This design was run with a modified .lib file in place of the original IHP SG13G2 PDK's. Gate delays, capacitances and power were changed (see the excerpt below), so these are not the results of the original IHP SG13G2. The PDK's .lef, .gds and wire RC files are unchanged.

===== src/rtl/cim_weight_loader.sv =====
// ---------------------------------------------------------------------------
// cim_weight_loader
//
// Weight-loading front end for the CIM macro. Weight words arrive on a
// valid/ready stream and are written into the shadow bank of the ping-pong
// array at consecutive row addresses. This block owns the bank select `cima`:
// compute reads bank `cima`, writes go to bank `~cima`. After the shadow bank
// is fully loaded, a `swap` pulse from the compute sequencer flips `cima` so
// that the freshly loaded bank becomes the compute bank.
//
// Parameters:
//   ADDR_W     row address width; bank depth is 2**ADDR_W
//   DATA_W     weight word width (matches array D)
//
// Ports:
//   clk        system clock, rising edge
//   rstn       asynchronous active-low reset
//   load_req   one-cycle pulse, starts a bank load
//   load_len   word count 1..2**ADDR_W, sampled with load_req (larger values
//              are clamped to 2**ADDR_W, zero is ignored)
//   s_valid    stream word valid
//   s_ready    stream ready (decode of FSM state only)
//   s_data     stream word
//   we         registered write strobe to the array
//   WA         write row address, valid while we=1
//   D          write data, valid while we=1
//   cima       bank select
//   swap       one-cycle bank swap request
//   ready_bank shadow bank fully loaded and swappable
//   busy       load in progress
//   load_err   one-cycle pulse: load_req arrived outside IDLE
//   swap_err   one-cycle pulse: swap arrived while ready_bank=0
//   chksum     XOR of all words in the last or current load
//
// Build option:
//   CIM_LOADER_CHKSUM_EN  when defined, chksum accumulates the XOR of every
//                         accepted word; when undefined, chksum is tied to 0
//                         and no accumulator exists.
// ---------------------------------------------------------------------------
module cim_weight_loader #(
  parameter int ADDR_W = 8,
  parameter int DATA_W = 24
) (
  input  logic              clk,
  input  logic              rstn,
  input  logic              load_req,
  input  logic [ADDR_W:0]   load_len,
  input  logic              s_valid,
  output logic              s_ready,
  input  logic [DATA_W-1:0] s_data,
  output logic              we,
  output logic [ADDR_W-1:0] WA,
  output logic [DATA_W-1:0] D,
  output logic              cima,
  input  logic              swap,
  output logic              ready_bank,
  output logic              busy,
  output logic              load_err,
  output logic              swap_err,
  output logic [DATA_W-1:0] chksum
);

  typedef enum logic [1:0] {
    ST_IDLE = 2'd0,
    ST_LOAD = 2'd1,
    ST_FULL = 2'd2
  } state_t;

  // Full bank depth expressed in the load_len width.
  localparam logic [ADDR_W:0] DEPTH = {1'b1, {ADDR_W{1'b0}}};
  localparam logic [ADDR_W:0] ONE   = {{ADDR_W{1'b0}}, 1'b1};

  state_t              r_state;
  state_t              w_next_state;

  logic [ADDR_W-1:0]   r_addr;
  logic [ADDR_W:0]     r_remain;
  logic                r_we;
  logic [ADDR_W-1:0]   r_wa;
  logic [DATA_W-1:0]   r_d;
  logic                r_cima;
  logic                r_load_err;
  logic                r_swap_err;

  logic [ADDR_W:0]     w_len_clamped;
  logic                w_load_take;
  logic                w_accept;
  logic                w_last;
  logic                w_swap_take;
  logic                w_s_ready;
  logic                w_busy;
  logic                w_ready_bank;

  // -------------------------------------------------------------------------
  // Event decode
  // -------------------------------------------------------------------------
  assign w_len_clamped = (load_len > DEPTH) ? DEPTH : load_len;
  assign w_load_take   = (r_state == ST_IDLE) && load_req && (load_len != '0);
  assign w_accept      = (r_state == ST_LOAD) && s_valid;
  assign w_last        = w_accept && (r_remain == ONE);
  // The bank is only swappable once the final write strobe has retired.
  assign w_swap_take   = swap && w_ready_bank;

  // -------------------------------------------------------------------------
  // FSM: state register
  // -------------------------------------------------------------------------
  always_ff @(posedge clk or negedge rstn) begin
    if (!rstn) begin
      r_state <= ST_IDLE;
    end else begin
      r_state <= w_next_state;
    end
  end

  // -------------------------------------------------------------------------
  // FSM: next-state logic
  // -------------------------------------------------------------------------
  always_comb begin
    w_next_state = r_state;
    unique case (r_state)
      ST_IDLE: begin
        if (w_load_take) begin
          w_next_state = ST_LOAD;
        end
      end
      ST_LOAD: begin
        if (w_last) begin
          w_next_state = ST_FULL;
        end
      end
      ST_FULL: begin
        if (w_swap_take) begin
          w_next_state = ST_IDLE;
        end
      end
      default: begin
        w_next_state = ST_IDLE;
      end
    endcase
  end

  // -------------------------------------------------------------------------
  // FSM: output decode (registered state and write strobe only)
  // -------------------------------------------------------------------------
  always_comb begin
    w_s_ready    = 1'b0;
    w_busy       = 1'b0;
    w_ready_bank = 1'b0;
    unique case (r_state)
      ST_IDLE: begin
        w_s_ready = 1'b0;
      end
      ST_LOAD: begin
        w_s_ready = 1'b1;
        w_busy    = 1'b1;
      end
      ST_FULL: begin
        w_ready_bank = !r_we;
      end
      default: begin
        w_s_ready = 1'b0;
      end
    endcase
  end

  // -------------------------------------------------------------------------
  // Address / remaining-count counters
  // -------------------------------------------------------------------------
  always_ff @(posedge clk or negedge rstn) begin
    if (!rstn) begin
      r_addr   <= '0;
      r_remain <= '0;
    end else if (w_load_take) begin
      r_addr   <= '0;
      r_remain <= w_len_clamped;
    end else if (w_accept) begin
      r_remain <= r_remain - ONE;
      // Holding the address on the final word keeps it from wrapping on a
      // full-depth load.
      if (!w_last) begin
        r_addr <= r_addr + 1'b1;
      end
    end
  end

  // -------------------------------------------------------------------------
  // Array write port: one registered write per accepted word; WA/D hold
  // their last values while we=0.
  // -------------------------------------------------------------------------
  always_ff @(posedge clk or negedge rstn) begin
    if (!rstn) begin
      r_we <= 1'b0;
      r_wa <= '0;
      r_d  <= '0;
    end else begin
      r_we <= w_accept;
      if (w_accept) begin
        r_wa <= r_addr;
        r_d  <= s_data;
      end
    end
  end

  // -------------------------------------------------------------------------
  // Bank select and error pulses
  // -------------------------------------------------------------------------
  always_ff @(posedge clk or negedge rstn) begin
    if (!rstn) begin
      r_cima     <= 1'b0;
      r_load_err <= 1'b0;
      r_swap_err <= 1'b0;
    end else begin
      if (w_swap_take) begin
        r_cima <= ~r_cima;
      end
      // A load request in FULL is rejected even when a swap is taken on the
      // same edge; a new load is only accepted from the following edge.
      r_load_err <= load_req && (r_state != ST_IDLE);
      r_swap_err <= swap && !w_ready_bank;
    end
  end

  // -------------------------------------------------------------------------
  // Load checksum
  // -------------------------------------------------------------------------
`ifdef CIM_LOADER_CHKSUM_EN
  logic [DATA_W-1:0] r_chksum;

  always_ff @(posedge clk or negedge rstn) begin
    if (!rstn) begin
      r_chksum <= '0;
    end else if (w_load_take) begin
      r_chksum <= '0;
    end else if (w_accept) begin
      r_chksum <= r_chksum ^ s_data;
    end
  end

  assign chksum = r_chksum;
`else
  assign chksum = '0;
`endif

  // -------------------------------------------------------------------------
  // Output ports
  // -------------------------------------------------------------------------
  assign s_ready    = w_s_ready;
  assign busy       = w_busy;
  assign ready_bank = w_ready_bank;
  assign we         = r_we;
  assign WA         = r_wa;
  assign D          = r_d;
  assign cima       = r_cima;
  assign load_err   = r_load_err;
  assign swap_err   = r_swap_err;

endmodule


===== config.mk =====
export PLATFORM = ihp-sg13g2
export DESIGN_NAME = cim_weight_loader
export DESIGN_NICKNAME = d
export VERILOG_FILES = /design/src/rtl/cim_weight_loader.sv
export SDC_FILE = /design/constraint.sdc
export NUM_CORES = 1
export LEC_CHECK = 0
export BUFFER_PORTS_ARGS = -buffer_cell sg13g2_buf_2
export CORE_ASPECT_RATIO = 0.6
export CORE_MARGIN = 18
export CORE_UTILIZATION = 51
export CTS_CLUSTER_SIZE = 7
export DETAILED_ROUTE_END_ITERATION = 7
export GPL_TIMING_DRIVEN = 0
export LIB_FILES = /design/modified/sg13g2_stdcell_typ_1p20V_25C.lib
export PLACE_DENSITY = 0.83
export SLEW_MARGIN = 20
export SYNTH_ARGS = -nofsm -noshare
export SYNTH_HDL_FRONTEND = slang
export SYNTH_SLANG_ARGS = --single-unit

===== constraint.sdc =====
create_clock -name clk -period 2 [get_ports clk]
set_input_delay 0.1 -clock clk [delete_from_list [all_inputs] [get_ports clk]]
set_output_delay 0.1 -clock clk [all_outputs]
set_load 0.02 [all_outputs]

===== ihp-sg13g2_excerpts/config.mk =====
# Some lines of ihp-sg13g2/config.mk
# The design's config.mk overrides what is set with ?=.
export DONT_USE_CELLS += \
sg13g2_lgcp_1 \
sg13g2_sighold \
sg13g2_slgcp_1 \
sg13g2_dfrbp_2
export MIN_ROUTING_LAYER    ?= Metal2
export MAX_ROUTING_LAYER    ?= Metal5

===== ihp-sg13g2_excerpts/tech.lef =====
# Some lines of ihp-sg13g2/lef/sg13g2_tech.lef
LAYER Metal2
  TYPE ROUTING ;
  DIRECTION VERTICAL ;
  PITCH 0.48 ;
  WIDTH 0.20 ;
END Metal2
LAYER Metal3
  TYPE ROUTING ;
  DIRECTION HORIZONTAL ;
  PITCH 0.42 ;
  WIDTH 0.20 ;
END Metal3
LAYER Metal4
  TYPE ROUTING ;
  DIRECTION VERTICAL ;
  PITCH 0.48 ;
  WIDTH 0.20 ;
END Metal4
LAYER Metal5
  TYPE ROUTING ;
  DIRECTION HORIZONTAL ;
  PITCH 0.42 ;
  WIDTH 0.20 ;
END Metal5
# Some lines of ihp-sg13g2/lef/sg13g2_stdcell.lef
SITE CoreSite
  CLASS CORE ;
  SIZE 0.48 BY 3.78 ;
END CoreSite

===== ihp-sg13g2_excerpts/setRC.tcl =====
# Some lines of ihp-sg13g2/setRC.tcl
# kohm/um and pF/um, for estimates until the routed wires are extracted.
set_layer_rc -layer Metal2 -resistance 2.53519E-03 -capacitance 1.69121E-04
set_layer_rc -layer Metal3 -resistance 1.54329E-03 -capacitance 1.82832E-04
set_layer_rc -layer Metal4 -resistance 6.31424E-04 -capacitance 1.66454E-04
set_layer_rc -layer Metal5 -resistance 6.84051E-04 -capacitance 8.57431E-05
set_wire_rc -signal -resistance 2.07259E-03 -capacitance 1.73072E-04
set_wire_rc -clock -resistance 2.48603E-03 -capacitance 1.44812E-04

===== ihp-sg13g2_excerpts/modified/cells.lib =====
/* modified .lib (not the original values) */
/* An excerpt, not the whole library; the values are the modified ones that the flow read. It holds,
   for a selection of cell families, the type with the most instances after synthesis (run 1). It
   also covers part of the worst setup path after synthesis (run 1). Delay tables are given for some
   arcs of that path, cut to the rows and columns near its slews and loads. Where several tables fit
   an arc's edges, the slowest sets its delay; tables that set no delay on this path are left out.
   Further tables are examples, with their first few index points only. Other cells, attributes and
   tables are omitted. */
/* /design/modified/sg13g2_stdcell_typ_1p20V_25C.lib (modified) */
library (sg13g2_stdcell_typ_1p20V_25C) {
  delay_model : table_lookup;
  capacitive_load_unit (1,pf);
  leakage_power_unit : "1pW";
  time_unit : "1ns";
  voltage_unit : "1V";
  input_threshold_pct_fall : 50;
  input_threshold_pct_rise : 50;
  nom_voltage : 1.2;
  output_threshold_pct_fall : 50;
  output_threshold_pct_rise : 50;
  slew_lower_threshold_pct_fall : 20;
  slew_lower_threshold_pct_rise : 20;
  slew_upper_threshold_pct_fall : 80;
  slew_upper_threshold_pct_rise : 80;
  power_lut_template (POWER_7x7ds1) {
    variable_1 : input_transition_time;
    variable_2 : total_output_net_capacitance;
  }
  lu_table_template (TIMING_DELAY_7x7ds1) {
    variable_1 : input_net_transition;
    variable_2 : total_output_net_capacitance;
  }
  power_lut_template (passive_POWER_7x1ds1) {
    variable_1 : input_transition_time;
  }
  cell (sg13g2_a21o_1) {
    area : 12.7008;
    pin (X) {
      direction : "output";
      function : "((A1*A2)+B1)";
      max_capacitance : 0.3;
      timing () {
        related_pin : "B1";
        timing_sense : positive_unate;
        timing_type : combinational;
        when : "(A1 * !A2)";
        cell_fall (TIMING_DELAY_7x7ds1) {
          index_1 ("0.0186, 0.0966, 0.174");
          index_2 ("0.001, 0.0234");
          values ( \
            "0.0576897, 0.0990419", \
            "0.078432, 0.120022", \
            "0.0935411, 0.136104" \
          );
        }
      }
    }
    pin (A1) {
      direction : "input";
      capacitance : 0.00241865;
      rise_capacitance : 0.00241188;
      fall_capacitance : 0.00242542;
    }
    pin (A2) {
      direction : "input";
      capacitance : 0.00249853;
      rise_capacitance : 0.00253774;
      fall_capacitance : 0.00245932;
    }
    pin (B1) {
      direction : "input";
      capacitance : 0.00234215;
      rise_capacitance : 0.0023994;
      fall_capacitance : 0.00228491;
    }
  }
  cell (sg13g2_a21oi_1) {
    area : 9.072;
    cell_leakage_power : 88.1473;
    pin (Y) {
      direction : "output";
      function : "!((A1*A2)+B1)";
      max_capacitance : 0.3;
    }
    pin (A1) {
      direction : "input";
      capacitance : 0.00268239;
      rise_capacitance : 0.00265747;
      fall_capacitance : 0.00270731;
    }
    pin (A2) {
      direction : "input";
      capacitance : 0.00271405;
      rise_capacitance : 0.00275528;
      fall_capacitance : 0.00267281;
    }
    pin (B1) {
      direction : "input";
      capacitance : 0.00256168;
      rise_capacitance : 0.00262443;
      fall_capacitance : 0.00249893;
    }
  }
  cell (sg13g2_and2_1) {
    area : 9.072;
    cell_leakage_power : 165.132;
    pin (X) {
      direction : "output";
      function : "(A*B)";
      max_capacitance : 0.3;
    }
    pin (A) {
      direction : "input";
      capacitance : 0.00205947;
      rise_capacitance : 0.00206094;
      fall_capacitance : 0.002058;
    }
    pin (B) {
      direction : "input";
      capacitance : 0.00205426;
      rise_capacitance : 0.0020975;
      fall_capacitance : 0.00201102;
    }
  }
  cell (sg13g2_and4_1) {
    area : 14.5152;
    pin (X) {
      direction : "output";
      function : "(A*B*C*D)";
      max_capacitance : 0.3;
      timing () {
        related_pin : "C";
        timing_sense : positive_unate;
        timing_type : combinational;
        cell_rise (TIMING_DELAY_7x7ds1) {
          index_1 ("0.0186, 0.0966, 0.174");
          index_2 ("0.001, 0.0234");
          values ( \
            "0.12618, 0.20357", \
            "0.152506, 0.230165", \
            "0.172572, 0.251298" \
          );
        }
      }
    }
    pin (A) {
      direction : "input";
      capacitance : 0.00191951;
      rise_capacitance : 0.00190868;
      fall_capacitance : 0.00193034;
    }
    pin (B) {
      direction : "input";
      capacitance : 0.00202159;
      rise_capacitance : 0.00204951;
      fall_capacitance : 0.00199366;
    }
    pin (C) {
      direction : "input";
      capacitance : 0.00201786;
      rise_capacitance : 0.00205333;
      fall_capacitance : 0.0019824;
    }
    pin (D) {
      direction : "input";
      capacitance : 0.00202431;
      rise_capacitance : 0.00206742;
      fall_capacitance : 0.0019812;
    }
  }
  cell (sg13g2_buf_1) {
    area : 7.2576;
    cell_leakage_power : 107.007;
    pin (X) {
      direction : "output";
      function : "A";
      max_capacitance : 0.3;
      internal_power () {
        related_pin : "A";
        rise_power (POWER_7x7ds1) {
          index_1 ("0.0186, 0.0966, 0.174");
          index_2 ("0.001, 0.0234");
          values ( \
            "0.00291435, 0.00312345", \
            "0.00277596, 0.00294735", \
            "0.00279533, 0.00292106" \
          );
        }
      }
    }
    pin (A) {
      direction : "input";
      capacitance : 0.00183335;
      rise_capacitance : 0.00185711;
      fall_capacitance : 0.00180958;
    }
  }
  cell (sg13g2_buf_8) {
    area : 23.5872;
    pin (X) {
      direction : "output";
      function : "A";
      max_capacitance : 2.4;
      timing () {
        related_pin : "A";
        timing_sense : positive_unate;
        timing_type : combinational;
        cell_rise (TIMING_DELAY_7x7ds1) {
          index_1 ("0.0186, 0.0966");
          index_2 ("0.001, 0.1872, 0.312");
          values ( \
            "0.0446963, 0.102969, 0.138062", \
            "0.0749428, 0.134156, 0.16913" \
          );
        }
      }
    }
    pin (A) {
      direction : "input";
      capacitance : 0.00693828;
      rise_capacitance : 0.00705417;
      fall_capacitance : 0.0068224;
    }
  }
  cell (sg13g2_dfrbpq_1) {
    area : 48.9888;
    cell_leakage_power : 433.939;
    pin (Q) {
      direction : "output";
      function : "IQ";
      max_capacitance : 0.3;
      timing () {
        related_pin : "CLK";
        timing_sense : non_unate;
        timing_type : rising_edge;
        cell_fall (TIMING_DELAY_7x7ds1) {
          index_1 ("0.0186, 0.0966");
          index_2 ("0.001, 0.0234");
          values ( \
            "0.0971996, 0.131744", \
            "0.120893, 0.155517" \
          );
        }
      }
    }
    pin (CLK) {
      direction : "input";
      capacitance : 0.00243732;
      rise_capacitance : 0.00261303;
      fall_capacitance : 0.00223232;
      internal_power () {
        rise_power (passive_POWER_7x1ds1) {
          index_1 ("0.0186, 0.0966");
          values ( \
            "0.010384, 0.0100209" \
          );
        }
      }
    }
    pin (D) {
      direction : "input";
      capacitance : 0.00124927;
      rise_capacitance : 0.00124039;
      fall_capacitance : 0.00125815;
    }
    pin (RESET_B) {
      direction : "input";
      capacitance : 0.00447626;
      rise_capacitance : 0.004485;
      fall_capacitance : 0.00446897;
    }
    ff (IQ,IQN) {
      clear : "RESET_B'";
      clocked_on : "CLK";
      next_state : "D";
    }
  }
  cell (sg13g2_inv_1) {
    area : 5.4432;
    cell_leakage_power : 64.2633;
    pin (Y) {
      direction : "output";
      function : "!(A)";
      max_capacitance : 0.3;
      timing () {
        related_pin : "A";
        timing_sense : negative_unate;
        timing_type : combinational;
        cell_rise (TIMING_DELAY_7x7ds1) {
          index_1 ("0.0186, 0.0966");
          index_2 ("0.001, 0.0234, 0.039");
          values ( \
            "0.0150122, 0.0619747, 0.09354", \
            "0.0290784, 0.0929867, 0.12581" \
          );
        }
      }
    }
    pin (A) {
      direction : "input";
      capacitance : 0.00321154;
      rise_capacitance : 0.0032695;
      fall_capacitance : 0.0031536;
    }
  }
  cell (sg13g2_mux2_1) {
    area : 18.144;
    cell_leakage_power : 283.29;
    pin (X) {
      direction : "output";
      function : "(!S*A0)+(S*A1)";
      max_capacitance : 0.3;
      timing () {
        related_pin : "A0";
        timing_sense : positive_unate;
        timing_type : combinational;
        cell_rise (TIMING_DELAY_7x7ds1) {
          index_1 ("0.0186, 0.0966, 0.174");
          index_2 ("0.001, 0.0234, 0.039");
          values ( \
            "0.0419918, 0.0795274, 0.103121", \
            "0.0608677, 0.0985802, 0.122225", \
            "0.0737127, 0.1119, 0.135621" \
          );
        }
      }
      internal_power () {
        related_pin : "S";
        rise_power (POWER_7x7ds1) {
          index_1 ("0.0186, 0.0966");
          index_2 ("0.001, 0.0234, 0.039");
          values ( \
            "0.0061722, 0.00643101, 0.00644971", \
            "0.00611009, 0.00635578, 0.00639549" \
          );
        }
      }
    }
    pin (A0) {
      direction : "input";
      capacitance : 0.00283616;
      rise_capacitance : 0.00287947;
      fall_capacitance : 0.00279284;
    }
    pin (A1) {
      direction : "input";
      capacitance : 0.0029423;
      rise_capacitance : 0.00298544;
      fall_capacitance : 0.00289917;
    }
    pin (S) {
      direction : "input";
      capacitance : 0.00515132;
      rise_capacitance : 0.00519852;
      fall_capacitance : 0.00510411;
    }
  }
  cell (sg13g2_nand2_1) {
    area : 7.2576;
    cell_leakage_power : 77.9958;
    pin (Y) {
      direction : "output";
      function : "!(A*B)";
      max_capacitance : 0.3;
      timing () {
        related_pin : "A";
        timing_sense : negative_unate;
        timing_type : combinational;
        cell_rise (TIMING_DELAY_7x7ds1) {
          index_1 ("0.0186, 0.0966");
          index_2 ("0.001, 0.0234");
          values ( \
            "0.016357, 0.0625394", \
            "0.031468, 0.0932494" \
          );
        }
      }
    }
    pin (A) {
      direction : "input";
      capacitance : 0.00268391;
      rise_capacitance : 0.00272271;
      fall_capacitance : 0.00264512;
    }
    pin (B) {
      direction : "input";
      capacitance : 0.00276965;
      rise_capacitance : 0.00287931;
      fall_capacitance : 0.00265999;
    }
  }
  cell (sg13g2_nor3_1) {
    area : 9.072;
    cell_leakage_power : 83.674;
    pin (Y) {
      direction : "output";
      function : "!(A+B+C)";
      max_capacitance : 0.3;
    }
    pin (A) {
      direction : "input";
      capacitance : 0.00343252;
      rise_capacitance : 0.00338595;
      fall_capacitance : 0.00347907;
    }
    pin (B) {
      direction : "input";
      capacitance : 0.00344538;
      rise_capacitance : 0.00343442;
      fall_capacitance : 0.00345634;
    }
    pin (C) {
      direction : "input";
      capacitance : 0.00330459;
      rise_capacitance : 0.00339285;
      fall_capacitance : 0.00321633;
    }
  }
  cell (sg13g2_nor4_1) {
    area : 10.8864;
    pin (Y) {
      direction : "output";
      function : "!(A+B+C+D)";
      max_capacitance : 0.3;
      timing () {
        related_pin : "C";
        timing_sense : negative_unate;
        timing_type : combinational;
        cell_fall (TIMING_DELAY_7x7ds1) {
          index_1 ("0.0186, 0.0966");
          index_2 ("0.001, 0.0234");
          values ( \
            "0.0265782, 0.0733146", \
            "0.053858, 0.116332" \
          );
        }
      }
    }
    pin (A) {
      direction : "input";
      capacitance : 0.00340489;
      rise_capacitance : 0.00336574;
      fall_capacitance : 0.00344404;
    }
    pin (B) {
      direction : "input";
      capacitance : 0.00342342;
      rise_capacitance : 0.00341301;
      fall_capacitance : 0.00343382;
    }
    pin (C) {
      direction : "input";
      capacitance : 0.00338846;
      rise_capacitance : 0.00340423;
      fall_capacitance : 0.00337267;
    }
    pin (D) {
      direction : "input";
      capacitance : 0.00322915;
      rise_capacitance : 0.00333388;
      fall_capacitance : 0.00312443;
    }
  }
  cell (sg13g2_o21ai_1) {
    area : 9.072;
    cell_leakage_power : 113.976;
    pin (Y) {
      direction : "output";
      function : "!((A1+A2)*B1)";
      max_capacitance : 0.3;
      timing () {
        related_pin : "A1";
        timing_sense : negative_unate;
        timing_type : combinational;
        cell_rise (TIMING_DELAY_7x7ds1) {
          index_1 ("0.0186, 0.0966");
          index_2 ("0.001, 0.0234");
          values ( \
            "0.0608258, 0.203501", \
            "0.086767, 0.232989" \
          );
        }
      }
    }
    pin (A1) {
      direction : "input";
      capacitance : 0.003911;
      rise_capacitance : 0.00401845;
      fall_capacitance : 0.00380355;
    }
    pin (A2) {
      direction : "input";
      capacitance : 0.0038751;
      rise_capacitance : 0.00409195;
      fall_capacitance : 0.00365825;
    }
    pin (B1) {
      direction : "input";
      capacitance : 0.00372317;
      rise_capacitance : 0.00382756;
      fall_capacitance : 0.00361878;
    }
  }
  cell (sg13g2_or2_1) {
    area : 9.072;
    cell_leakage_power : 111.448;
    pin (X) {
      direction : "output";
      function : "(A+B)";
      max_capacitance : 0.3;
    }
    pin (A) {
      direction : "input";
      capacitance : 0.00199969;
      rise_capacitance : 0.00199203;
      fall_capacitance : 0.00200733;
    }
    pin (B) {
      direction : "input";
      capacitance : 0.00186067;
      rise_capacitance : 0.00190266;
      fall_capacitance : 0.00181867;
    }
  }
  cell (sg13g2_or4_1) {
    area : 14.5152;
    pin (X) {
      direction : "output";
      function : "(A+B+C+D)";
      max_capacitance : 0.3;
      timing () {
        related_pin : "A";
        timing_sense : positive_unate;
        timing_type : combinational;
        cell_fall (TIMING_DELAY_7x7ds1) {
          index_1 ("0.0186, 0.0966, 0.174");
          index_2 ("0.001, 0.0234, 0.039");
          values ( \
            "0.182598, 0.267826, 0.308068", \
            "0.20826, 0.293467, 0.334413", \
            "0.226771, 0.312592, 0.353193" \
          );
        }
      }
    }
    pin (A) {
      direction : "input";
      capacitance : 0.00209616;
      rise_capacitance : 0.00210683;
      fall_capacitance : 0.00208549;
    }
    pin (B) {
      direction : "input";
      capacitance : 0.00202269;
      rise_capacitance : 0.00205112;
      fall_capacitance : 0.00199427;
    }
    pin (C) {
      direction : "input";
      capacitance : 0.00199616;
      rise_capacitance : 0.00203745;
      fall_capacitance : 0.00195487;
    }
    pin (D) {
      direction : "input";
      capacitance : 0.00192965;
      rise_capacitance : 0.00201412;
      fall_capacitance : 0.00184519;
    }
  }
  cell (sg13g2_tielo) {
    area : 7.2576;
    cell_leakage_power : 59.5834;
    pin (L_LO) {
      direction : "output";
      function : "0";
    }
  }
  cell (sg13g2_xor2_1) {
    area : 14.5152;
    cell_leakage_power : 142.309;
    pin (X) {
      direction : "output";
      function : "(A^B)";
      max_capacitance : 0.3;
      timing () {
        related_pin : "A";
        timing_sense : non_unate;
        timing_type : combinational;
        cell_rise (TIMING_DELAY_7x7ds1) {
          index_1 ("0.0186, 0.0966");
          index_2 ("0.001, 0.0234");
          values ( \
            "0.0540281, 0.175414", \
            "0.0803524, 0.205866" \
          );
        }
      }
    }
    pin (A) {
      direction : "input";
      capacitance : 0.00551546;
      rise_capacitance : 0.0055811;
      fall_capacitance : 0.0054498;
    }
    pin (B) {
      direction : "input";
      capacitance : 0.00493019;
      rise_capacitance : 0.0050081;
      fall_capacitance : 0.00485227;
    }
  }
}

Results with the modified .lib:
# --- The excerpt's cells in the synthesized netlist (run 1) ---
synth_cell_usage:
  columns: ["lib_cell", "count", "total_area_um2"]
  rows:
  - ["dfrbpq_1", 55, 2694.4]
  - ["mux2_1", 32, 580.6]
  - ["buf_1", 30, 217.7]
  - ["nand2_1", 16, 116.1]
  - ["o21ai_1", 15, 136.1]
  - ["a21oi_1", 10, 90.7]
  - ["a21o_1", 7, 88.9]
  - ["nor3_1", 7, 63.5]
  - ["and2_1", 6, 54.4]
  - ["xor2_1", 4, 58.1]
  - ["nor4_1", 4, 43.5]
  - ["or2_1", 4, 36.3]
  - ["inv_1", 4, 21.8]
  - ["buf_8", 1, 23.6]
  - ["and4_1", 1, 14.5]
  - ["or4_1", 1, 14.5]
  - ["tielo", 1, 7.3]
  - ["other types (11)", 32, 319.3]
  - ["all cells", 230, 4581.4]

# --- Slew, load and delay along the worst setup path after synthesis (run 1) ---
# No wires, ideal clock.
synth_launch:
  kind: "flip-flop to flip-flop"
  launch_clock_arrival_ns: 0.0000
synth_arcs:
  columns: ["lib_cell", "pins", "edge_in_out", "input_transition_ns", "fanout", "load_pF", "cell_delay_ns", "t_out_ns"]
  rows:
  - ["dfrbpq_1", "CLK -> Q", "rise -> fall", 0.0000, 4, 0.0129, 0.1100, 0.1100]
  - ["or4_1", "A -> X", "fall -> fall", 0.0307, 4, 0.0168, 0.2466, 0.3566]
  - ["nor3_2", "C -> Y", "fall -> rise", 0.0844, 3, 0.0077, 0.0882, 0.4448]
  - ["and4_1", "C -> X", "rise -> rise", 0.0852, 1, 0.0070, 0.1696, 0.6144]
  - ["buf_8", "A -> X", "rise -> rise", 0.0507, 9, 0.0249, 0.0647, 0.6791]
  - ["nor4_1", "C -> Y", "rise -> fall", 0.0219, 1, 0.0023, 0.0304, 0.7095]
  - ["a21o_1", "B1 -> X", "fall -> fall", 0.0308, 1, 0.0013, 0.0614, 0.7710]
synth_path_end:
  t_arrival_ns: 0.7710
  required_ns: 1.9271
  path_slack_ns: 1.1561

Results with the modified .lib:
==> metrics.txt, run 1 <==
outcome=finished clean; period utilization=57.2%; Final Worst Setup Slack=0.857 ns; RePlAce Congestion=0.528; clock period minus worst slack=1.14 ns; drt pass-1 iters=4; Worst EP required=2.10 ns; CP max stage cell=buf_1; critical path's largest stage delay=0.19 ns; pre-CTS setup slack=0.848 ns; first-pass GRT wire length=13700 um; Finished Layout Cells=356; post-synthesis simple-gate area fraction=between 10% and 20%; crit-path leading delay family=buffers and inverters; Critical Path Most Common Cell=buf_1; Placed Cells=~350; Setup Skew=0.00474 ns; Worst Tran Pin Value=0.270 ns; total negative slack=0 ns; Chip Width=158 um; pin count of the biggest net entering global routing=9; Fill cells=448; multiplexer share of the synthesized area=12.7%; FP Rows=19; crit start category=flop; most frequent cells in the layout=80 x buf_2, 55 x dfrbpq_1, 47 x buf_1; total CTS buffers=9; area delta synth->final=24.4%; number of global-route vias before repair=approximately 2.1k; clk sink count=55; FF+latch area=2690 sq um; Ports=~100; Leak=224 nW; Multi-input gate area=1570 sq um; post-route cell area=5700 sq um; CTS tree=done; critical setup path kind=flop to flop; Hold Path Depth=2; Synth Warn #=1; CTS H-tree depth=3; total track usage=7.05%; CP cell instances=nand3b_1 -> buf_2 -> buf_1 -> buf_4 -> buf_1 -> buf_1 -> buf_1 -> mux2_1; Yosys cell types=28; cts repair resizes=0; NumNets Final=395; initial antenna violation count=0; FF-to-FF path depth=8; RSZ-0062 raised after global routing=no; Port Buf Inserts=76; Setup Fix Bufs, Post-CTS=0; Die Ht=109 um; Starting Density=52.3%; worst skew pair latency=0.17 ns; Placement Cell Area=approximately 5600 sq um; Max Freq=about 900 MHz; synthesized area=4580 sq um; CP bufs+invs=6; Syn Area/Cell=19.9 sq um; Post-DRT Antenna Nets=0; VDD IR max=roughly 9.1 mV; global route overflow=0; final setup fails=0; flops & latches, synth=55; Cells after Synth=230; Fin. Hold Viols=0; cell count along the critical path=8; Compound-Gate Fraction of Synth Area=under 10%; routed vias/inst=approximately 5.4; max-fanout violation count=0; clk slew on worst S/H paths=0.04 ns; Critical Path Fanout Max=8; worst endpoint data arrival time=1.25 ns; Util after Layout=about two thirds; commonest non-fill, non-tap cell in the layout=buf_2; xor and xnor fraction of the mapped netlist area=~2.2%; tap cells=0; Detailed Place HPWL=7240 um; share of cells above drive strength 1=25.8%; max_cap viols=0; Vias=1926; final wirelength=slightly below 9000 um; crit path capture type=flop; CORE AREA=8760 sq um; CTS max path bufs=2; main combinational cell family by area after synthesis=multiplexers; worst hold path type=primary input to flop; Hold Buf Count CTS=0; power per cell area=roughly 550 nW/um^2; DRC viols=0; Clock Tree Root=buf_4; Rel. slew slack=between 80% and 90%; register area share after synthesis=58.8%; Ant. Diodes=0; Final Slew Violations=0; Starting DRT DRC Count=between 150 and 200; average wire per standard cell=24.9 um; Die ar.=17300 sq um
## kinds of logic after synthesis
logic type / after synthesis
buf+inv: 39
xor+xnor: 7
simple gates: 63
compound gates: 33
mux: 32
flops: 55
other cells: 1
## state kept, by name (all words and copies together) (netlist names)
register / flops
r_addr: 8
swap_err: 1
r_state: 2
load_err: 1
WA: 8
D: 24
cima: 1
r_remain: 9
we: 1
## cells in the mapped netlist
cell	count	area (sq um)
a21o_1	7	88.9
a21oi_1	10	90.7
a221oi_1	1	14.5
and2_1	6	54.4
and4_1	1	14.5
buf_1	30	218
buf_2	3	27.2
buf_4	1	14.5
buf_8	1	23.6
dfrbpq_1	55	2690
inv_1	4	21.8
mux2_1	32	581
nand2_1	16	116
nand2b_1	2	18.1
nand3_1	7	63.5
nand3b_1	1	12.7
nand4_1	2	21.8
nor2_1	7	50.8
nor2b_1	4	36.3
nor3_1	7	63.5
nor3_2	1	16.3
nor4_1	4	43.5
o21ai_1	15	136
or2_1	4	36.3
or4_1	1	14.5
tielo	1	7.26
xnor2_1	3	43.5
xor2_1	4	58.1
## where the power goes
| part | internal (mW) | switching [mW] |
|---|---|---|
| Clock | 0.0896 | 0.204 |
| Combinational | 0.279 | 0.500 |
| Sequential | 1.89 | 0.151 |
| Total | 2.26 | 0.854 |
## worst reg2reg max path: cells and delay by family, from the launching register on
family	cells	stage delay, ns
and+or+nand+nor	1	0.05
DFF	1	0.13
buffers and inverters	6	0.78
muxes	1	0.11
## stage by stage
| stage | power (mW) | hold slack [ns] |
|---|---|---|
| detailed placement | 2.83 | 0.175 |
| CTS | 3.13 | 0.0324 |
| finish | 3.11 | 0.0432 |
| floorplan | 2.54 | 0.161 |
| global route | 3.28 | 0.0211 |
| global placement | 2.79 | 0.170 |
## per-layer routing
layer | vias to the layer above | global-route usage (%) | wire length (um)
Metal5 | - | 0 | 18
Metal3 | 43 | 12.7 | 4400
Metal4 | 2 | 0.0516 | 265
Metal1 | 1040 | - | -
Metal2 | 841 | 15.7 | 4200
## path summary, 6_finish.rpt
path,start,endpoint,slack (ns)
min reg2reg,D[0]$_DFFE_PN0P_,D[0]$_DFFE_PN0P_,0.18
max in group asynchronous,rstn,D[10]$_DFFE_PN0P_,1.49
max,r_state[1]$_DFFE_PN0P_,D[16]$_DFFE_PN0P_,0.86
min in group asynchronous,rstn,r_addr[5]$_DFFE_PN0P_,0.26
max reg2reg,r_state[1]$_DFFE_PN0P_,D[16]$_DFFE_PN0P_,0.86
min,s_data[7],D[7]$_DFFE_PN0P_,0.04
## area by class of cell
type | count | area share [%]
tie | 24 | 3.06
buffer | 35 | 4.96
sequential | 55 | 47.3
inverter | 4 | 0.382
multi-input combinational | 135 | 27.6
timing repair buffer | 93 | 14.3
clock buffer | 10 | 2.45
Note: power is estimated with default switching activity, not from simulation.
==> run 2, diff against run 1 <==
--- a/config.mk
+++ b/config.mk
@@ -5,6 +5,7 @@
 export SDC_FILE = /design/constraint.sdc
 export NUM_CORES = 1
 export LEC_CHECK = 0
+export ABC_AREA = 1
 export BUFFER_PORTS_ARGS = -buffer_cell sg13g2_buf_2
 export CORE_ASPECT_RATIO = 0.6
 export CORE_MARGIN = 18
@@ -13,7 +14,7 @@
 export DETAILED_ROUTE_END_ITERATION = 7
 export GPL_TIMING_DRIVEN = 0
 export LIB_FILES = /design/modified/sg13g2_stdcell_typ_1p20V_25C.lib
-export PLACE_DENSITY = 0.83
+export PLACE_DENSITY = 0.81
 export SLEW_MARGIN = 20
 export SYNTH_ARGS = -nofsm -noshare
 export SYNTH_HDL_FRONTEND = slang
==> constraint.sdc (replaced) <==
create_clock -name clk -period 1.1 [get_ports clk]
set_input_delay 0.055 -clock clk [delete_from_list [all_inputs] [get_ports clk]]
set_output_delay 0.055 -clock clk [all_outputs]
set_load 0.02 [all_outputs]
Results with the modified .lib:
==> run 2 against run 1 <==
Compared with the run above: critical path depth grew 1; setup slack worse by 0.74 ns; via count grew 20%; sequential power is 77% higher; register-to-register slack worse by 0.74 ns; fmax rose by 17%; clock-buffer cell count unchanged; largest cell class unchanged; synthesized cell count increased by 30%; die area up 5.6%; cell count grew 26%; global-route usage increased by 0.54 points.
==> metrics.txt, run 2 <==
area delta synth->final=30.8% (was 24.4%); RSZ-0062 raised after global routing=no (unchanged); cts repair resizes=0 (unchanged); Hold Startpoint=s_data[6] (was s_data[7]); Detailed Place HPWL=8350 um (was 7240 um); total negative slack=0 ns (unchanged); share of cells above drive strength 1=23.8% (was 25.8%); Die Ht=112 um (was 109 um); Syn Area/Cell=16.5 sq um (was 19.9 sq um); Clock Tree Root=buf_4 (unchanged); period utilization=89.1% (was 57.2%); register area share after synthesis=54.5% (was 58.8%); worst hold path type=primary input to flop (unchanged); CORE AREA=9100 sq um (was 8760 sq um); Yosys cell types=22 (was 28); Port Buf Inserts=76 (unchanged); crit-path leading delay family=buffers and inverters (unchanged); first-pass GRT wire length=15600 um (was 13700 um); clock period minus worst slack=0.980 ns (was 1.14 ns); Hold Buf Count CTS=9 (was 0); CP max stage cell=buf_1 (unchanged); tap cells=0 (unchanged); critical setup path kind=flop to flop (unchanged); post-route cell area=6460 sq um (was 5700 sq um); Synth Warn #=1 (unchanged); Worst EP required=1.20 ns (was 2.10 ns); Worst Hold End=D[6]$_DFFE_PN0P_ (was D[7]$_DFFE_PN0P_); ys flop type=dfrbpq_1 (unchanged); Setup Fix Bufs, Post-CTS=0 (unchanged); Vias=2317 (was 1926); most frequent cells in the layout=78 x buf_2, 74 x nand2_1, 55 x dfrbpq_1 (was 80 x buf_2, 55 x dfrbpq_1, 47 x buf_1); Chip Width=163 um (was 158 um); average wire per standard cell=24.2 um (was 24.9 um); max reg flops=24 (unchanged); CTS max path bufs=2 (unchanged); Leak=208 nW (was 224 nW); max-fanout violation count=0 (unchanged); critical path's largest stage delay=0.17 ns (was 0.19 ns); worst reg2reg setup slack=0.12 ns (was 0.86 ns); global route overflow=0 (unchanged); CTS H-tree depth=3 (unchanged); initial antenna violation count=0 (unchanged); Final Slew Violations=0 (unchanged); Post-DRT Antenna Nets=0 (unchanged); final wirelength=10900 um (was 8880 um); Placement Cell Area=5910 sq um (was 5560 sq um); CTS tree=done (unchanged); outcome=finished clean (unchanged); worst endpoint data arrival time=1.08 ns (was 1.25 ns); FF-to-FF path depth=9 (was 8); top cells by area, synth=dfrbpq_1 55%, nand2_1 11%, mux2_1 10% (was dfrbpq_1 59%, mux2_1 13%, buf_1 4.8%); commonest non-fill, non-tap cell in the layout=buf_2 (unchanged); most frequent cells after synthesis=74 x nand2_1, 55 x dfrbpq_1, 32 x inv_1, 28 x mux2_1, 25 x buf_1 (was 55 x dfrbpq_1, 32 x mux2_1, 30 x buf_1, 16 x nand2_1, 15 x o21ai_1); Setup Skew=0.00787 ns (was 0.00474 ns); Ant. Diodes=0 (unchanged); Fin. Hold Viols=0 (unchanged); Max Freq=1020 MHz (was 875 MHz); routed vias/inst=5.15 (was 5.41); Starting DRT DRC Count=97 (was 158); Hold Slack=0.0115 ns (was 0.0432 ns); VDD IR max=20.0 mV (was 9.14 mV); crit start category=flop (unchanged); power per cell area=891 nW/um^2 (was 545 nW/um^2); DRC viols=0 (unchanged); flops & latches, synth=55 (unchanged); total track usage=7.59% (was 7.05%); Rel. slew slack=92.1% (was 89.2%); Die ar.=18300 sq um (was 17300 sq um); worst skew pair latency=0.17 ns (about the same); Critical Path Fanout Max=8 (unchanged); R2R Path Start=r_state[1]$_DFFE_PN0P_ (unchanged); CP cell instances=inv_2 -> nand2_2 -> inv_2 -> nand2_2 -> buf_4 -> buf_1 -> buf_4 -> buf_1 -> mux2_1 (was nand3b_1 -> buf_2 -> buf_1 -> buf_4 -> buf_1 -> buf_1 -> buf_1 -> mux2_1); area leader, netlist=dfrbpq_1 (unchanged); clk slew on worst S/H paths=0.04 ns (about the same); Hold Path Depth=2 (unchanged); CP bufs+invs=6 (unchanged); pin count of the biggest net entering global routing=9 (unchanged); most common cell in the synthesized netlist=nand2_1 (was dfrbpq_1); FP Rows=19 (unchanged); Worst Tran Pin Value=0.198 ns (was 0.270 ns); Starting Density=54.3% (was 52.3%); RR Endpoint=D[0]$_DFFE_PN0P_ (was D[16]$_DFFE_PN0P_); RePlAce Congestion=0.500 (was 0.528); synthesized area=4940 sq um (was 4580 sq um); post-synth top area share=54.5% (was 58.8%); clk sink count=55 (unchanged); NumNets Final=489 (was 395); total CTS buffers=9 (unchanged); Cells after Synth=300 (was 230); crit path capture type=flop (unchanged); Ports=101 (unchanged); final setup fails=0 (unchanged); number of global-route vias before repair=2404 (was 2132); max_cap viols=0 (unchanged); drt pass-1 iters=4 (unchanged)
-- run 2: cell count changes in the layout (fill, tap and decap cells not counted), sizes merged, moves of 6 or more --
cell / previous run / this run
nand2: 16 / 81
inv: 4 / 37
dlygate4sd3: 0 / 25
nand3: 7 / 15
nor3: 8 / 0
o21ai: 15 / 8
and2: 6 / 0
buf: 138 / 132
nor2: 7 / 13
-- run 2: worst max path at each step --
stage                           start               endpoint  cells past startpoint
6_report       r_state[1]$_DFFE_PN0P_       D[0]$_DFFE_PN0P_                      9
5_1_grt        r_state[1]$_DFFE_PN0P_       D[6]$_DFFE_PN0P_                      9
4_1_cts        r_state[1]$_DFFE_PN0P_       D[3]$_DFFE_PN0P_                      9
3_5_place_dp   r_state[1]$_DFFE_PN0P_       D[2]$_DFFE_PN0P_                      9
3_3_place_gp                     rstn      D[16]$_DFFE_PN0P_                      1
2_1_floorplan   r_addr[2]$_DFFE_PN0P_  r_addr[6]$_DFFE_PN0P_                      6
-- run 2: final cells by class --
cell class,instances,area [sq um]
fillers,423,2640
repair buffers,117,1210
clock buffers,10,140
tie cells,24,174
multi-input cells,177,1780
flip-flops and latches,55,2690
plain buffers,30,249
inverters,37,210
-- run 2: cells by family after synthesis --
family | Yosys count | share of synthesized area, %
AND/OR/NAND/NOR | 120 | 19.6
buffers and inverters | 67 | 9.29
flip-flops | 55 | 54.5
multiplexers | 28 | 10.3
AO/OA/AOI/OAI | 23 | 4.41
XOR/XNOR | 6 | 1.76
other | 1 | 0.147
-- run 2: stage by stage --
| step | cells | power [mW] | setup WS, ns | util (%) |
|---|---|---|---|---|
| floorplan | 323 | 4.62 | 0.503 | - |
| global placement | 399 | 5.08 | 0.417 | 63.7 |
| detailed placement | 415 | 5.19 | 0.124 | 65.0 |
| CTS | 434 | 5.73 | 0.117 | 68.1 |
| global route | 450 | 6.06 | 0.0386 | 71.0 |
| finish | 450 | 5.75 | 0.120 | 71.0 |
-- run 2: where the power goes --
group          switching, mW  total [mW]  internal [mW]
registers              0.261        3.62           3.36
clock network          0.380       0.543          0.163
logic                   1.05        1.59          0.546
total                   1.69        5.75           4.07
-- run 2: layer usage --
metal / wire [um] / global-route usage [%] / up-vias
Metal4: 161 / 0 / 0
Metal3: 4780 / 12.6 / 33
Metal1: - / - / 1248
Metal5: 0 / 0 / -
Metal2: 5940 / 18.5 / 1036
==> run 3, diff against run 2 <==
--- a/config.mk
+++ b/config.mk
@@ -5,11 +5,10 @@
 export SDC_FILE = /design/constraint.sdc
 export NUM_CORES = 1
 export LEC_CHECK = 0
-export ABC_AREA = 1
 export BUFFER_PORTS_ARGS = -buffer_cell sg13g2_buf_2
-export CORE_ASPECT_RATIO = 0.6
+export CORE_ASPECT_RATIO = 2
 export CORE_MARGIN = 18
-export CORE_UTILIZATION = 51
+export CORE_UTILIZATION = 50
 export CTS_CLUSTER_SIZE = 7
 export DETAILED_ROUTE_END_ITERATION = 7
 export GPL_TIMING_DRIVEN = 0
Results with the modified .lib:
==> run 3 against run 2 <==
Compared with the run above: largest power group unchanged; design area is 5.3% lower; sequential cell count stayed put; total power down 0.58%; non-clock buffer count rose by 7; register-to-register slack lost 0.04 ns; clock skew fell by 0.0031 ns; worst hold slack improved by 0.0014 ns; utilization down 2.2 points; combinational power down 6%; critical endpoint is now r_addr[2]$_DFFE_PN0P_; global-route usage rose by 0.27 points; sequential share of layout area rose by 2.3 points; first-iteration DRC count rose by 29%.
==> metrics.txt, run 3 (same netlist as run 1, synthesis figures left out) <==
CORE AREA=8890 sq um (was 9100 sq um); crit start category=flop (unchanged); Rel. slew slack=90.4% (was 92.1%); tap cells=0 (unchanged); Util after Layout=68.8% (was 71.0%); max-fanout violation count=0 (unchanged); commonest non-fill, non-tap cell in the layout=buf_2 (unchanged); critical path's largest stage delay=0.22 ns (was 0.17 ns); RSZ-0062 raised after global routing=no (unchanged); final setup fails=0 (unchanged); crit path capture type=flop (unchanged); share of cells above drive strength 1=25.7% (was 23.8%); Ports=101 (unchanged); Setup Skew=0.00476 ns (was 0.00787 ns); Placed Cells=346 (was 415); total track usage=7.86% (was 7.59%); DRC viols=0 (unchanged); worst endpoint data arrival time=1.13 ns (was 1.08 ns); Vias=2062 (was 2317); Final Worst Setup Slack=0.0779 ns (was 0.120 ns); Fin. Hold Viols=0 (unchanged); Finished Layout Cells=382 (was 450); Detailed Place HPWL=7550 um (was 8350 um); Die ar.=17800 sq um (was 18300 sq um); initial antenna violation count=0 (unchanged); first-pass GRT wire length=14800 um (was 15600 um); clk sink count=55 (unchanged); Critical Path Fanout Max=8 (unchanged); Final Slew Violations=0 (unchanged); Ant. Diodes=0 (unchanged); global route overflow=0 (unchanged); Starting DRT DRC Count=125 (was 97); max reg flops=24 (unchanged); CTS H-tree depth=3 (unchanged); Hold Slack=0.0130 ns (was 0.0115 ns); Worst EP required=1.20 ns (about the same); CP bufs+invs=2 (was 6); CTS tree=done (unchanged); most frequent cells in the layout=85 x buf_2, 55 x dfrbpq_1, 44 x buf_1 (was 78 x buf_2, 74 x nand2_1, 55 x dfrbpq_1); clock period minus worst slack=1.02 ns (was 0.980 ns); CP cell instances=or4_1 -> nor3_2 -> and4_1 -> buf_8 -> buf_1 -> nor4_1 -> a21o_1 (was inv_2 -> nand2_2 -> inv_2 -> nand2_2 -> buf_4 -> buf_1 -> buf_4 -> buf_1 -> mux2_1); Chip Width=104 um (was 163 um); drt pass-1 iters=4 (unchanged); power per cell area=935 nW/um^2 (was 891 nW/um^2); NumNets Final=421 (was 489); pre-CTS setup slack=-0.0262 ns (was 0.124 ns); Port Buf Inserts=76 (unchanged); pin count of the biggest net entering global routing=9 (unchanged); FP Rows=35 (was 19); number of global-route vias before repair=2118 (was 2404); critical setup path kind=flop to flop (unchanged); Leak=219 nW (was 208 nW); VDD IR max=5.60 mV (was 20.0 mV); Starting Density=51.5% (was 54.3%); total CTS buffers=9 (unchanged); clk slew on worst S/H paths=0.04 ns (about the same); average wire per standard cell=25.8 um (was 24.2 um); RePlAce Congestion=0.541 (was 0.500); worst skew pair latency=0.17 ns (about the same); worst hold path type=primary input to flop (unchanged); Clock Tree Root=buf_4 (unchanged); max_cap viols=0 (unchanged); Max Freq=978 MHz (was 1020 MHz); CP max stage cell=or4_1 (was buf_1); area delta synth->final=33.5% (was 30.8%); outcome=finished clean (unchanged); Post-DRT Antenna Nets=0 (unchanged); CTS max path bufs=2 (unchanged); crit-path leading delay family=simple AND/OR/NAND/NOR gates (was buffers and inverters); final wirelength=9870 um (was 10900 um); routed vias/inst=5.40 (was 5.15); period utilization=92.9% (was 89.1%); Worst Tran Pin Value=0.240 ns (was 0.198 ns); Die Ht=171 um (was 112 um); total negative slack=0 ns (unchanged)
[run 3: final cells by class]
type / instances / area, sq um
Multi-Input combinational cell: 135 / 1570
Timing Repair Buffer: 119 / 1230
Fill cell: 400 / 2770
Clock buffer: 10 / 140
Buffer: 35 / 283
Inverter: 4 / 23.6
Sequential cell: 55 / 2690
Tie cell: 24 / 174
[run 3: per-stage QoR]
step           instance area (sq um)  total power, mW
4_1_cts                         5980             5.71
5_1_grt                         6120             6.02
2_1_floorplan                   4750             4.61
3_3_place_gp                    5440             5.07
3_5_place_dp                    5560             5.16
6_report                        6120             5.72
[run 3: routing by layer]
layer   vias to the layer above  part of all wire, %  routed length, um  global-route usage, %
Metal1                     1088                    -                  -                      -
Metal4                        0                  2.6                252                  0.504
Metal2                      938                   62               6090                   23.1
Metal3                       36                   36               3530                   9.78
Metal5                        -                    0                  0                      0
[run 3: final timing paths]
| check | startpoint | endpoint | slack [ns] | cells past startpoint |
|---|---|---|---|---|
| min in group asynchronous | rstn | D[8]$_DFFE_PN0P_ | 0.12 | 2 |
| max in group asynchronous | rstn | D[5]$_DFFE_PN0P_ | 0.58 | 4 |
| worst max register to register | r_remain[2]$_DFFE_PN0P_ | r_addr[2]$_DFFE_PN0P_ | 0.08 | 7 |
| worst min register to register | r_addr[0]$_DFFE_PN0P_ | r_addr[0]$_DFFE_PN0P_ | 0.18 | 1 |
| worst max-delay path | r_remain[2]$_DFFE_PN0P_ | r_addr[2]$_DFFE_PN0P_ | 0.08 | 7 |
| worst min-delay path | s_data[23] | D[23]$_DFFE_PN0P_ | 0.01 | 2 |
[run 3: power breakdown]
part	internal [mW]	switching [mW]
logic	0.542	0.947
registers	3.43	0.276
clock network	0.163	0.362
total	4.14	1.59
[run 3: worst register-to-register path, stage delays in order, from the launching register on]
cell	delay, ns
dfrbpq_1	0.13
or4_1	0.22
nor3_2	0.11
and4_1	0.18
buf_8	0.06
buf_1	0.12
nor4_1	0.07
a21o_1	0.07
[run 3: repair_timing]
item                       4_1_cts  5_1_grt
setup endpoints to repair       16       30
resized for setup                2        4
hold endpoints to repair        17        7
hold buffers                    17        7
pin swaps                        0        1
setup buffers                    0        2
